[src/rtl/prio_disp_sched.sv]
// Debounced 16-input priority dispatcher with grant/ack handshake and a two-digit
// multiplexed 7-segment readout of the granted index. PRIO_DISP_SCHED_ROUND_ROBIN_EN selects round-robin.
module prio_disp_sched #(
   parameter int DEB_CYC  = 4,
   parameter int SCAN_DIV = 1000
) (
   input  logic        clk,
   input  logic        rst,
   input  logic [15:0] req_n,
   input  logic        grant_ack,
   output logic        grant_vld,
   output logic [3:0]  grant_code,
   output logic        busy,
   output logic [7:0]  seg,
   output logic [1:0]  dig_sel
);

   localparam int SCAN_W = (SCAN_DIV > 2) ? $clog2(SCAN_DIV) : 1;
   localparam logic [SCAN_W-1:0] SCAN_LAST = SCAN_W'(SCAN_DIV - 1);
   localparam logic [7:0] DEB_LAST = 8'(DEB_CYC);

   typedef enum logic [1:0] {
      IDLE    = 2'd0,
      SETTLE  = 2'd1,
      GRANT   = 2'd2,
      RELEASE = 2'd3
   } state_t;

   state_t            state_r, state_s;
   logic [15:0]       req_meta_r, req_sync_r, req_s;
   logic [3:0]        cand_s, latch_r, latch_s, code_r, code_s;
   logic [7:0]        cnt_r, cnt_s;
   logic              vld_r, vld_s, busy_r;
   logic [SCAN_W-1:0] scan_r, scan_s;
   logic [1:0]        dig_r, dig_s;
   logic [7:0]        seg_r, seg_s;

   function automatic logic [6:0] seg_digit(input logic [3:0] d);
      logic [6:0] p;
      case (d)
         4'd0:    p = 7'h3F;
         4'd1:    p = 7'h06;
         4'd2:    p = 7'h5B;
         4'd3:    p = 7'h4F;
         4'd4:    p = 7'h66;
         4'd5:    p = 7'h6D;
         4'd6:    p = 7'h7D;
         4'd7:    p = 7'h07;
         4'd8:    p = 7'h7F;
         4'd9:    p = 7'h6F;
         default: p = 7'h00;
      endcase
      return p;
   endfunction

   function automatic logic [3:0] pick_high(input logic [15:0] r);
      logic [3:0] idx;
      idx = 4'd0;
      for (int i = 0; i < 16; i++) begin
         if (r[i]) idx = 4'(i);
      end
      return idx;
   endfunction

   assign req_s = ~req_sync_r;

`ifdef PRIO_DISP_SCHED_ROUND_ROBIN_EN
   logic [3:0]  ptr_r;
   logic [31:0] rot_s;

   function automatic logic [3:0] pick_low(input logic [15:0] r);
      logic [3:0] idx;
      idx = 4'd0;
      for (int i = 15; i >= 0; i--) begin
         if (r[i]) idx = 4'(i);
      end
      return idx;
   endfunction

   // Rotate the request vector so the search starts at ptr, then map back.
   always_comb begin
      rot_s  = {req_s, req_s} >> ptr_r;
      cand_s = ptr_r + pick_low(rot_s[15:0]);
   end

   // Pointer moves past the winner on every grant entry.
   always_ff @(posedge clk) begin
      if (rst) begin
         ptr_r <= 4'd0;
      end else if (state_r == SETTLE && state_s == GRANT) begin
         ptr_r <= latch_r + 4'd1;
      end else begin
         ptr_r <= ptr_r;
      end
   end
`else
   assign cand_s = pick_high(req_s);
`endif

   // FSM next state, stable counter and grant outputs.
   always_comb begin
      state_s = state_r;
      cnt_s   = cnt_r;
      latch_s = latch_r;
      code_s  = code_r;
      vld_s   = vld_r;
      case (state_r)
         IDLE: begin
            if (req_s != 16'h0000) begin
               state_s = SETTLE;
               cnt_s   = 8'd1;
               latch_s = cand_s;
            end else begin
               cnt_s = 8'd0;
            end
         end
         SETTLE: begin
            if (req_s == 16'h0000) begin
               state_s = IDLE;
               cnt_s   = 8'd0;
            end else if (cand_s != latch_r) begin
               latch_s = cand_s;
               cnt_s   = 8'd1;
            end else if (cnt_r >= DEB_LAST) begin
               state_s = GRANT;
               code_s  = latch_r;
               vld_s   = 1'b1;
            end else begin
               cnt_s = cnt_r + 8'd1;
            end
         end
         GRANT: begin
            if (grant_ack) begin
               state_s = RELEASE;
               vld_s   = 1'b0;
            end else begin
               vld_s = 1'b1;
            end
         end
         RELEASE: begin
            if (!req_s[code_r]) begin
               state_s = IDLE;
               cnt_s   = 8'd0;
            end else begin
               state_s = RELEASE;
            end
         end
         default: begin
            state_s = IDLE;
            vld_s   = 1'b0;
         end
      endcase
   end

   // Digit scan and segment image computed for the values the registers take next,
   // so seg always matches dig_sel and the grant in the same cycle.
   always_comb begin
      if (scan_r == SCAN_LAST) begin
         scan_s = '0;
         dig_s  = {dig_r[0], dig_r[1]};
      end else begin
         scan_s = scan_r + SCAN_W'(1);
         dig_s  = dig_r;
      end
      if (!vld_s) begin
         seg_s = 8'h00;
      end else if (dig_s == 2'b01) begin
         seg_s = {1'b0, seg_digit(4'(code_s % 4'd10))};
      end else begin
         seg_s = (code_s >= 4'd10) ? 8'h06 : 8'h00;
      end
   end

   // State, synchronizer and output registers.
   always_ff @(posedge clk) begin
      if (rst) begin
         req_meta_r <= 16'hFFFF;
         req_sync_r <= 16'hFFFF;
         state_r    <= IDLE;
         cnt_r      <= 8'd0;
         latch_r    <= 4'd0;
         code_r     <= 4'd0;
         vld_r      <= 1'b0;
         busy_r     <= 1'b0;
         scan_r     <= '0;
         dig_r      <= 2'b01;
         seg_r      <= 8'h00;
      end else begin
         req_meta_r <= req_n;
         req_sync_r <= req_meta_r;
         state_r    <= state_s;
         cnt_r      <= cnt_s;
         latch_r    <= latch_s;
         code_r     <= code_s;
         vld_r      <= vld_s;
         busy_r     <= (state_s != IDLE);
         scan_r     <= scan_s;
         dig_r      <= dig_s;
         seg_r      <= seg_s;
      end
   end

   assign grant_vld  = vld_r;
   assign grant_code = code_r;
   assign busy       = busy_r;
   assign seg        = seg_r;
   assign dig_sel    = dig_r;

endmodule
[config.mk]
export PLATFORM = asap7
export DESIGN_NAME = prio_disp_sched
export DESIGN_NICKNAME = d
export VERILOG_FILES = /design/src/rtl/prio_disp_sched.sv
export SDC_FILE = /design/constraint.sdc
export NUM_CORES = 1
export LEC_CHECK = 0
export ABC_AREA = 1
export BUFFER_PORTS_ARGS = -buffer_cell BUFx2_ASAP7_75t_R
export CELL_PAD_IN_SITES_DETAIL_PLACEMENT = 1
export CELL_PAD_IN_SITES_GLOBAL_PLACEMENT = 1
export CORE_ASPECT_RATIO = 2
export CORE_MARGIN = 1
export CORE_UTILIZATION = 43
export CORNER = WC
export CTS_BUF_LIST = BUFx4_ASAP7_75t_R BUFx8_ASAP7_75t_R
export DETAILED_ROUTE_END_ITERATION = 7
export PLACE_DENSITY_LB_ADDON = 0.1
export SYNTH_ARGS = -nofsm -noshare
export SYNTH_HDL_FRONTEND = slang
export SYNTH_SLANG_ARGS = --single-unit
[constraint.sdc]
# times in ps, capacitances in fF
create_clock -name clk -period 540 [get_ports clk]
set_input_delay 81 -clock clk [delete_from_list [all_inputs] [get_ports clk]]
set_output_delay 81 -clock clk [all_outputs]
set_load 2 [all_outputs]
==> out/qor.csv, run 1 <==
metric,value,unit
end_kind,flip-flop,
synthesis.nets,394,
die_w,9.40,um
ir_drop,1.12,mV
maxSlewViolCount,0,
ys.flop_type,DFFHQNx1,
diodes,0,
h-tree-depth,3,
p_leak,778,nW
rows,54,
grt_pass1_wl,1.45,mm
powerDensity,4190,nW/um^2
critPathMaxFanout,6,
hold_class,in -> reg,
drc,0,
yosys.area.top_type,DFFHQNx1,
async_reset_ff_frac,0,
initial_core_util,0.440,
finalCritPeriodShare,1.15,
synth_most_common_cell,DFFHQNx1,
hpwl,705,um
coreArea,107,sq um
ios,35,
die_area,158,sq um
grt_pass1_vias,3388,
path_cells,INVx4 -> NAND2x1 -> AO21x1 -> AO21x1 -> NAND2x1 -> NAND2x1 -> AND2x4 -> OAI21x1 -> AOI21x1 -> NAND2x2 -> NOR2x2 -> NAND2x2 -> OAI21x1 -> AOI21x1 -> NOR2x1 -> NOR2x1 -> AOI21x1,
rsz0062_at_grt,yes,
antenna_left,0,
clk_latency,91,ps
yosys_warnings,1,
critPathSlowestCell,DFFHQNx1,
nets,488,
die_h,16.8,um
critPathKind,reg -> reg,
finalHoldViolCount,0,
overflow,0,
r2r_start,req_sync_r[6],
crit_arrival,706,ps
status,"complete, but fails checks",
setup.worst_path.start_class,flip-flop,
ys_types,29,
relSlewSlack,0.479,
period_minus_slack,620,ps
cts-root-buf,BUFx4,
hold_slack,22.6,ps
syn_area,47.1,sq um
finalSetupViolCount,21,
viasPerCell,5.38,
grt_usage,0.0728,
routedWlPerCell,1.47,um
crit_path_start,req_sync_r[6],
synth_area_leaders,"DFFHQNx1 44%, NAND2x1 6.1%, OAI21x1 5.9%, AO21x1 5.8%, INVx1 5.3%",
cts_buffers,9,
drt_iter0_markers,31,
maxCapViolCount,0,
max_freq,1610,MHz
critical_path_required,626,ps
grt_max_degree,25,
worst_path_largest_cell_delay,101,ps
finalPower,247,uW
cts_num_sinks,71,
yosysSeqAreaShare,0.440,
clockBufferDepth,2,
clk_pin_slew_worst_paths,36,ps
num_vias,3133,
first_pass_iters,2,
min_from,req_n[0],
gp_congestion,0.529,
cts_tree,done,
drive_above_1_share,0.397,
violations,setup timing,
synth_commonest_cells,"71 x DFFHQNx1, 57 x INVx1, 33 x NAND2x1",
tightestPinTransition,167,ps
port_buffers,33,
synth-seq-cells,71,
netlist.area_leader.share,0.440,
synthCells,375,
avgSynthCellArea,0.126,sq um
area_growth,25.3,%
clock_skew,7.06,ps
fin_ws,-80.2,ps
drt-total-wl,855,um
[sequential cells by signal, indices dropped and copies added (netlist names)]
name	cells
seg	7
cnt_r	8
dig_sel	2
scan_r	10
req_meta_r	16
grant_code	4
state_r	2
req_sync_r	16
grant_vld	1
busy	1
latch_r	4
[layer usage]
metal / routed length, um / GRT usage
M2: 257 / 0.107
M3: 535 / 0.190
M4: 32 / 0.0198
M5: 30 / 0.0264
M6: 0 / 0
M7: 0 / 0
[cells in the final DEF, fill, tap and decap left out, drive strengths merged, types with 2 or more instances in the layout]
master,instances
BUF,109
DFFHQN,71
INV,71
NAND2,36
AO21,31
NOR2,28
OAI21,24
AOI21,18
AND3,18
AND2,17
OR2,16
OA21,12
OA211,6
OR3,4
NAND3,3
XOR2,2
AND5,2
[kinds of logic (layout without fill, tap and decap cells)]
kind of cell / Yosys count / after routing / synth area share
AOI/OAI and AO/OA: 94 / 94 / 0.212
and+or+nand+nor: 126 / 126 / 0.251
xor gates and xnor gates: 2 / 2 / 0.00681
DFF: 71 / 71 / 0.440
other: 1 / 1 / 0.000929
buffers and inverters: 81 / 180 / 0.0895
[critical path: cells and delay by family (launching register included)]
family	cells	cell delay, ps
simple gates	9	246
flops	1	101
buf+inv	1	20
compound gates	7	245
[final cells by class]
cell class	count	area, sq um
Clock buffer	11	1.27
Tap cell	108	3.15
Inverter	66	3.16
Multi-Input combinational cell	222	22.5
Sequential cell	71	20.7
Tie cell	1	0.0437
Clock inverter	5	0.379
Fill cell	809	48.1
Timing Repair Buffer	98	7.73
[where the power goes]
part | leakage (nW) | total [mW] | internal (mW) | switching, mW
combinational | 542 | 0.0369 | 0.0186 | 0.0178
sequential | 209 | 0.130 | 0.127 | 0.00329
clock | 27.1 | 0.0799 | 0.0363 | 0.0436
total | 778 | 0.247 | 0.181 | 0.0647
[timing repair]
action	4_1_cts	5_1_grt
setup buffers	5	3
hold buffers	0	0
pin swaps	14	9
setup endpoints to repair	23	26
gates resized for setup	19	5
[path summary, 6_finish.rpt]
kind              endpoint  slack [ps]  cells past startpoint
min reg2reg  req_sync_r[6]          61                      1
min          req_meta_r[0]          23                      2
max reg2reg         seg[0]         -80                     17
max                 seg[0]         -80                     17
[through the flow]
step | setup slack [ps] | cell area, sq um | util | setup TNS (ps) | std cells
floorplan | -73.0 | 47.2 | - | -616 | 375
global placement | -72.6 | 56.0 | 0.523 | -970 | 560
detailed placement | -86.6 | 56.0 | 0.523 | -1205 | 560
CTS | -89.7 | 58.8 | 0.549 | -1071 | 581
global route | -109 | 59.0 | 0.551 | -1637 | 582
finish | -80.2 | 59.0 | 0.551 | -999 | 582
Note: power is estimated with default switching activity, not from simulation.
==> inputs of run 2 (changes only) <==
--- a/config.mk
+++ b/config.mk
@@ -11,7 +11,7 @@
 export CELL_PAD_IN_SITES_GLOBAL_PLACEMENT = 1
 export CORE_ASPECT_RATIO = 2
 export CORE_MARGIN = 1
-export CORE_UTILIZATION = 43
+export CORE_UTILIZATION = 52
 export CORNER = WC
 export CTS_BUF_LIST = BUFx4_ASAP7_75t_R BUFx8_ASAP7_75t_R
 export DETAILED_ROUTE_END_ITERATION = 7
==> constraint.sdc (replaced) <==
# times in ps, capacitances in fF
create_clock -name clk -period 800 [get_ports clk]
set_input_delay 120 -clock clk [delete_from_list [all_inputs] [get_ports clk]]
set_output_delay 120 -clock clk [all_outputs]
set_load 2 [all_outputs]
==> out/qor.csv, run 2 (synthesis results as in run 1) <==
metric,value,unit
critPathSlowestCell,DFFHQNx1,
tightestPinTransition,178,ps
finalSetupViolCount,0,
routedWlPerCell,1.62,um
power.share.switching,0.255,
hold_class,in -> reg,
reg2reg_depth,16,
power_frac_comb,0.127,
maxSlewViolCount,0,
viasPerCell,5.82,
p_leak,636,nW
seqPwrFrac,0.561,
grt_use_m2,0.121,
use_m4,0.0216,
finalCritPeriodShare,0.831,
h-tree-depth,3,
powerDensity,2990,nW/um^2
clk_pin_slew_worst_paths,33,ps
critical_path_required,868,ps
setup.worst_path.start_class,flip-flop,
r2r_slack,136,ps
cts_hold_buf,0,
first_pass_iters,3,
fin_cells,507,
tns,0,ps
postCtsSetupRepairBufs,0,
coreArea,88.6,sq um
cts-root-buf,BUFx4,
internal_power,117,uW
port_buffers,33,
drt-total-wl,822,um
hold_slack,62.0,ps
grt_usage,0.0813,
crit_buf_inv,1,
grt_pass1_vias,3192,
endpoint,seg[1],
reg_top3,"req_meta_r: 16 flops, req_sync_r: 16 flops, scan_r: 10 flops",
rows,49,
ir_drop,0.642,mV
drc,0,
clk_latency,89,ps
power_switching,40.3,uW
gp_congestion,0.562,
crit_path_start,req_sync_r[9],
critPathMaxFanout,7,
min_delay_path_depth,2,
cts_num_sinks,71,
layout_common_cells,"71 x DFFHQNx1, 56 x INVx1, 34 x BUFx2",
die_w,8.73,um
cts-resized-gates,0,
finalHoldViolCount,0,
drive_above_1_share,0.291,
initial_core_util,0.531,
die_area,135,sq um
period_minus_slack,664,ps
overflow,0,
die_h,15.5,um
clockBufferDepth,2,
rsz0062_at_grt,no,
cts_buffers,9,
max_freq,1500,MHz
worst_path_largest_cell_delay,109,ps
cts_tree,done,
grt.m3_usage,0.207,
grt_max_degree,27,
p_clk_frac,0.312,
cp.depth,16,
r2r-end,seg[1],
hpwl,671,um
clock_skew,5.36,ps
area_growth,12.1,%
ios,35,
finish.utilization,0.596,
drt_iter0_markers,18,
path_cells,NOR2x2 -> AND3x1 -> INVx1 -> OA21x2 -> XOR2x2 -> NOR2x2 -> OAI21x1 -> AOI21x1 -> NAND2x2 -> NOR2x2 -> NAND2x2 -> OAI21x1 -> AOI21x1 -> NAND2x1 -> OAI21x1 -> AOI21x1,
place_inst,492,
nets,424,
end_kind,flip-flop,
maxCapViolCount,0,
grt_pass1_wl,1.38,mm
critPathKind,reg -> reg,
relSlewSlack,0.444,
r2r_start,req_sync_r[9],
antenna_left,0,
num_vias,2949,
diodes,0,
crit_family,compound AO/OA/AOI/OAI gates,
busiest_layer,M3,
layout_commonest_cell,DFFHQNx1,
status,"complete, no violations",
crit_arrival,732,ps
-- run 2: cell count changes in the layout (fill, tap and decap cells not counted), sizes merged --
cell | before | now
BUF | 109 | 45
INV | 71 | 70
-- run 2: area by class of cell --
type                       instances  area [sq um]
timing repair buffer              34          2.48
sequential                        71          20.7
multi-input combinational        222          22.1
clock buffer                      11          1.20
clock inverter                     4         0.262
fill                             688          35.8
tie                                1        0.0437
inverter                          66          3.13
tap                               98          2.86
-- run 2: worst min-delay path by stage --
stage                         from              to  slack [ps]
floorplan            req_meta_r[0]   req_sync_r[0]          67
global placement    req_meta_r[14]  req_sync_r[14]          67
detailed placement   req_meta_r[3]   req_sync_r[3]          68
CTS                       req_n[0]   req_meta_r[0]          59
global route              req_n[0]   req_meta_r[0]          53
finish                    req_n[0]   req_meta_r[0]          62
-- run 2: power groups by stage --
stage	combinational (mW)	sequential, mW	clock [mW]
2_1_floorplan	0.0183	0.0912	0
3_3_place_gp	0.0197	0.0915	0
3_5_place_dp	0.0201	0.0916	0
4_1_cts	0.0202	0.0885	0.0502
5_1_grt	0.0213	0.0887	0.0526
6_report	0.0201	0.0885	0.0493
-- run 2: layer usage --
metal / vias up / routed length [um]
M7: - / 0
M6: 0 / 0
M5: 0 / 38
M4: 31 / 29
M3: 87 / 504
M2: 1587 / 249
M1: 1244 / -
-- run 2: metrics by stage --
| step | area, sq um | setup slack (ps) | total power [mW] |
|---|---|---|---|
| 6_report | 52.8 | 136 | 0.158 |
| 5_1_grt | 52.8 | 110 | 0.163 |
| 4_1_cts | 52.8 | 137 | 0.159 |
| 3_5_place_dp | 51.3 | 140 | 0.112 |
| 3_3_place_gp | 51.3 | 151 | 0.111 |
| 2_1_floorplan | 47.1 | 184 | 0.109 |
==> inputs of run 3 (changes only) <==
--- a/config.mk
+++ b/config.mk
@@ -5,13 +5,13 @@
 export SDC_FILE = /design/constraint.sdc
 export NUM_CORES = 1
 export LEC_CHECK = 0
-export ABC_AREA = 1
+export ABC_AREA = 0
 export BUFFER_PORTS_ARGS = -buffer_cell BUFx2_ASAP7_75t_R
 export CELL_PAD_IN_SITES_DETAIL_PLACEMENT = 1
 export CELL_PAD_IN_SITES_GLOBAL_PLACEMENT = 1
 export CORE_ASPECT_RATIO = 2
 export CORE_MARGIN = 1
-export CORE_UTILIZATION = 52
+export CORE_UTILIZATION = 49
 export CORNER = WC
 export CTS_BUF_LIST = BUFx4_ASAP7_75t_R BUFx8_ASAP7_75t_R
 export DETAILED_ROUTE_END_ITERATION = 7
==> constraint.sdc (replaced) <==
# times in ps, capacitances in fF
create_clock -name clk -period 640 [get_ports clk]
set_input_delay 96 -clock clk [delete_from_list [all_inputs] [get_ports clk]]
set_output_delay 96 -clock clk [all_outputs]
set_load 2 [all_outputs]
==> out/qor.csv, run 3 <==
metric,value,unit
status,"complete, no violations",
yosys.area.top_type,DFFHQNx1,
finalPower,213,uW
drc,0,
power_switching,58.5,uW
synthesis.nets,413,
clk_latency,93,ps
die_area,152,sq um
synth-seq-cells,71,
drive_above_1_share,0.371,
synth_area_leaders,"DFFHQNx1 40%, NAND2x1 7.5%, OR2x2 4.6%, OA211x2 4.1%, OR3x1 3.9%",
grt_usage,0.0824,
place_inst,517,
rows,53,
finish.utilization,0.557,
hpwl,807,um
yosysSeqAreaShare,0.405,
diodes,0,
m3_wirelength,624,um
relSlewSlack,0.607,
overflow,0,
ios,35,
cts-root-buf,BUFx4,
nets,443,
num_vias,3285,
crit_top_cell,OR5x1,
ir_drop,1.01,mV
cts_num_sinks,71,
area_growth,11.9,%
max_freq,1610,MHz
critPathSlowestCell,OR5x1,
die_w,9.23,um
yosys_warnings,1,
critPathMaxFanout,5,
syn_area,51.2,sq um
ys_types,41,
seqPwrFrac,0.522,
setup.worst_path.start_class,flip-flop,
antenna_left,0,
die_h,16.5,um
async_reset_ff_frac,0,
netlist.area_leader.share,0.405,
critical_path_required,710,ps
tightestPinTransition,126,ps
gp_congestion,0.542,
grt_max_degree,24,
layout_commonest_cell,DFFHQNx1,
finalCritPeriodShare,0.969,
reg_top3,"req_meta_r: 16 flops, req_sync_r: 16 flops, scan_r: 10 flops",
cts_buffers,9,
routedWlPerCell,1.82,um
internal_power,153,uW
power.share.switching,0.275,
hold_class,in -> reg,
initial_core_util,0.498,
cts_tree,done,
maxSlewViolCount,0,
path_cells,OR4x1 -> OR5x1 -> XOR2x2 -> NAND2x1 -> OR5x1 -> BUFx6f -> OR3x1 -> AO21x1 -> BUFx2 -> AOI21x1,
clk_pin_slew_worst_paths,37,ps
power_frac_comb,0.150,
maxCapViolCount,0,
port_buffers,33,
drt_iter0_markers,32,
worst_path_largest_cell_delay,86,ps
synthCells,394,
grt_pass1_vias,3428,
p_leak,698,nW
synth_commonest_cells,"71 x DFFHQNx1, 44 x NAND2x1, 39 x INVx1",
wl_m4,34,um
synth_most_common_cell,DFFHQNx1,
wl_m2,280,um
h-tree-depth,3,
finalHoldViolCount,0,
powerDensity,3720,nW/um^2
fin_cells,535,
period_minus_slack,620,ps
drt-total-wl,976,um
rsz0062_at_grt,no,
avgSynthCellArea,0.130,sq um
grt_pass1_wl,1.55,mm
viasPerCell,6.14,
ys.flop_type,DFFHQNx1,
end_kind,flip-flop,
layout_common_cells,"71 x DFFHQNx1, 44 x BUFx2, 43 x NAND2x1",
crit_family,simple AND/OR/NAND/NOR gates,
critPathKind,reg -> reg,
first_pass_iters,4,
crit_arrival,690,ps
cts_hold_buf,0,
crit_buf_inv,2,
clockBufferDepth,2,
finalSetupViolCount,0,
coreArea,103,sq um
p_clk_frac,0.328,
clock_skew,6.79,ps
-- run 3: power by group through the flow --
stage	Sequential [mW]	Combinational [mW]	Clock [mW]
2_1_floorplan	0.114	0.0283	0
3_3_place_gp	0.115	0.0308	0
3_5_place_dp	0.115	0.0311	0
4_1_cts	0.111	0.0312	0.0710
5_1_grt	0.111	0.0334	0.0733
6_report	0.111	0.0320	0.0697
-- run 3: final timing paths --
kind | start | endpoint | slack (ps) | cells after the start
worst max-delay path | req_sync_r[15] | cnt_r[6] | 20 | 10
worst min-delay path | req_n[6] | req_meta_r[6] | 35 | 2
worst max register to register | req_sync_r[15] | cnt_r[6] | 20 | 10
worst min register to register | req_meta_r[9] | req_sync_r[9] | 61 | 1
-- run 3: cell type report --
cell class	instances	area [sq um]
repair buffers	47	3.59
multi-input cells	254	26.3
well taps	106	3.09
inverters	40	1.78
clock inverters	5	0.510
flip-flops and latches	71	20.7
fillers	758	45.5
tie cells	1	0.0437
clock buffers	11	1.20
-- run 3: kinds of logic (layout without fill, tap and decap cells) --
| kind of cell | Yosys count | after routing | share of synthesized area |
|---|---|---|---|
| compound gates | 80 | 80 | 0.179 |
| xor+xnor | 12 | 12 | 0.0376 |
| fa+ha+maj | 2 | 2 | 0.00513 |
| buf+inv | 68 | 103 | 0.0844 |
| flops | 71 | 71 | 0.405 |
| other cells | 1 | 1 | 0.000855 |
| simple gates | 160 | 160 | 0.288 |
-- run 3: metrics by stage --
step | worst slack [ps] | hold slack [ps] | area (sq um) | setup TNS [ps]
after floorplan | -5.28 | 67.4 | 51.4 | -5.28
after global placement | 23.8 | 67.4 | 55.2 | 0
after detailed placement | 13.0 | 68.0 | 55.2 | 0
after CTS | 8.10 | 30.8 | 56.9 | 0
after global routing | 1.21 | 27.5 | 57.2 | 0
final | 19.7 | 34.7 | 57.2 | 0
-- run 3: routing by layer --
metal / share of wire / vias to the layer above / global-route usage
M6: 0 / 0 / 0
M5: 0.038 / 0 / 0.0344
M4: 0.035 / 31 / 0.0218
M7: 0 / - / 0
M2: 0.29 / 1786 / 0.109
M3: 0.64 / 85 / 0.225
M1: - / 1383 / -
-- run 3: repair_timing --
action / in CTS / in global routing
setup endpoints to repair: 0 / 5
setup buffers: 0 / 2
gates resized for setup: 0 / 3
-- run 3: worst register-to-register path: stages, from the launching register on --
cell      delay [ps]
DFFHQNx1          85
OR4x1             70
OR5x1             75
XOR2x2            60
NAND2x1           14
OR5x1             87
BUFx6f            38
OR3x1             44
AO21x1            51
BUFx2             53
AOI21x1           24
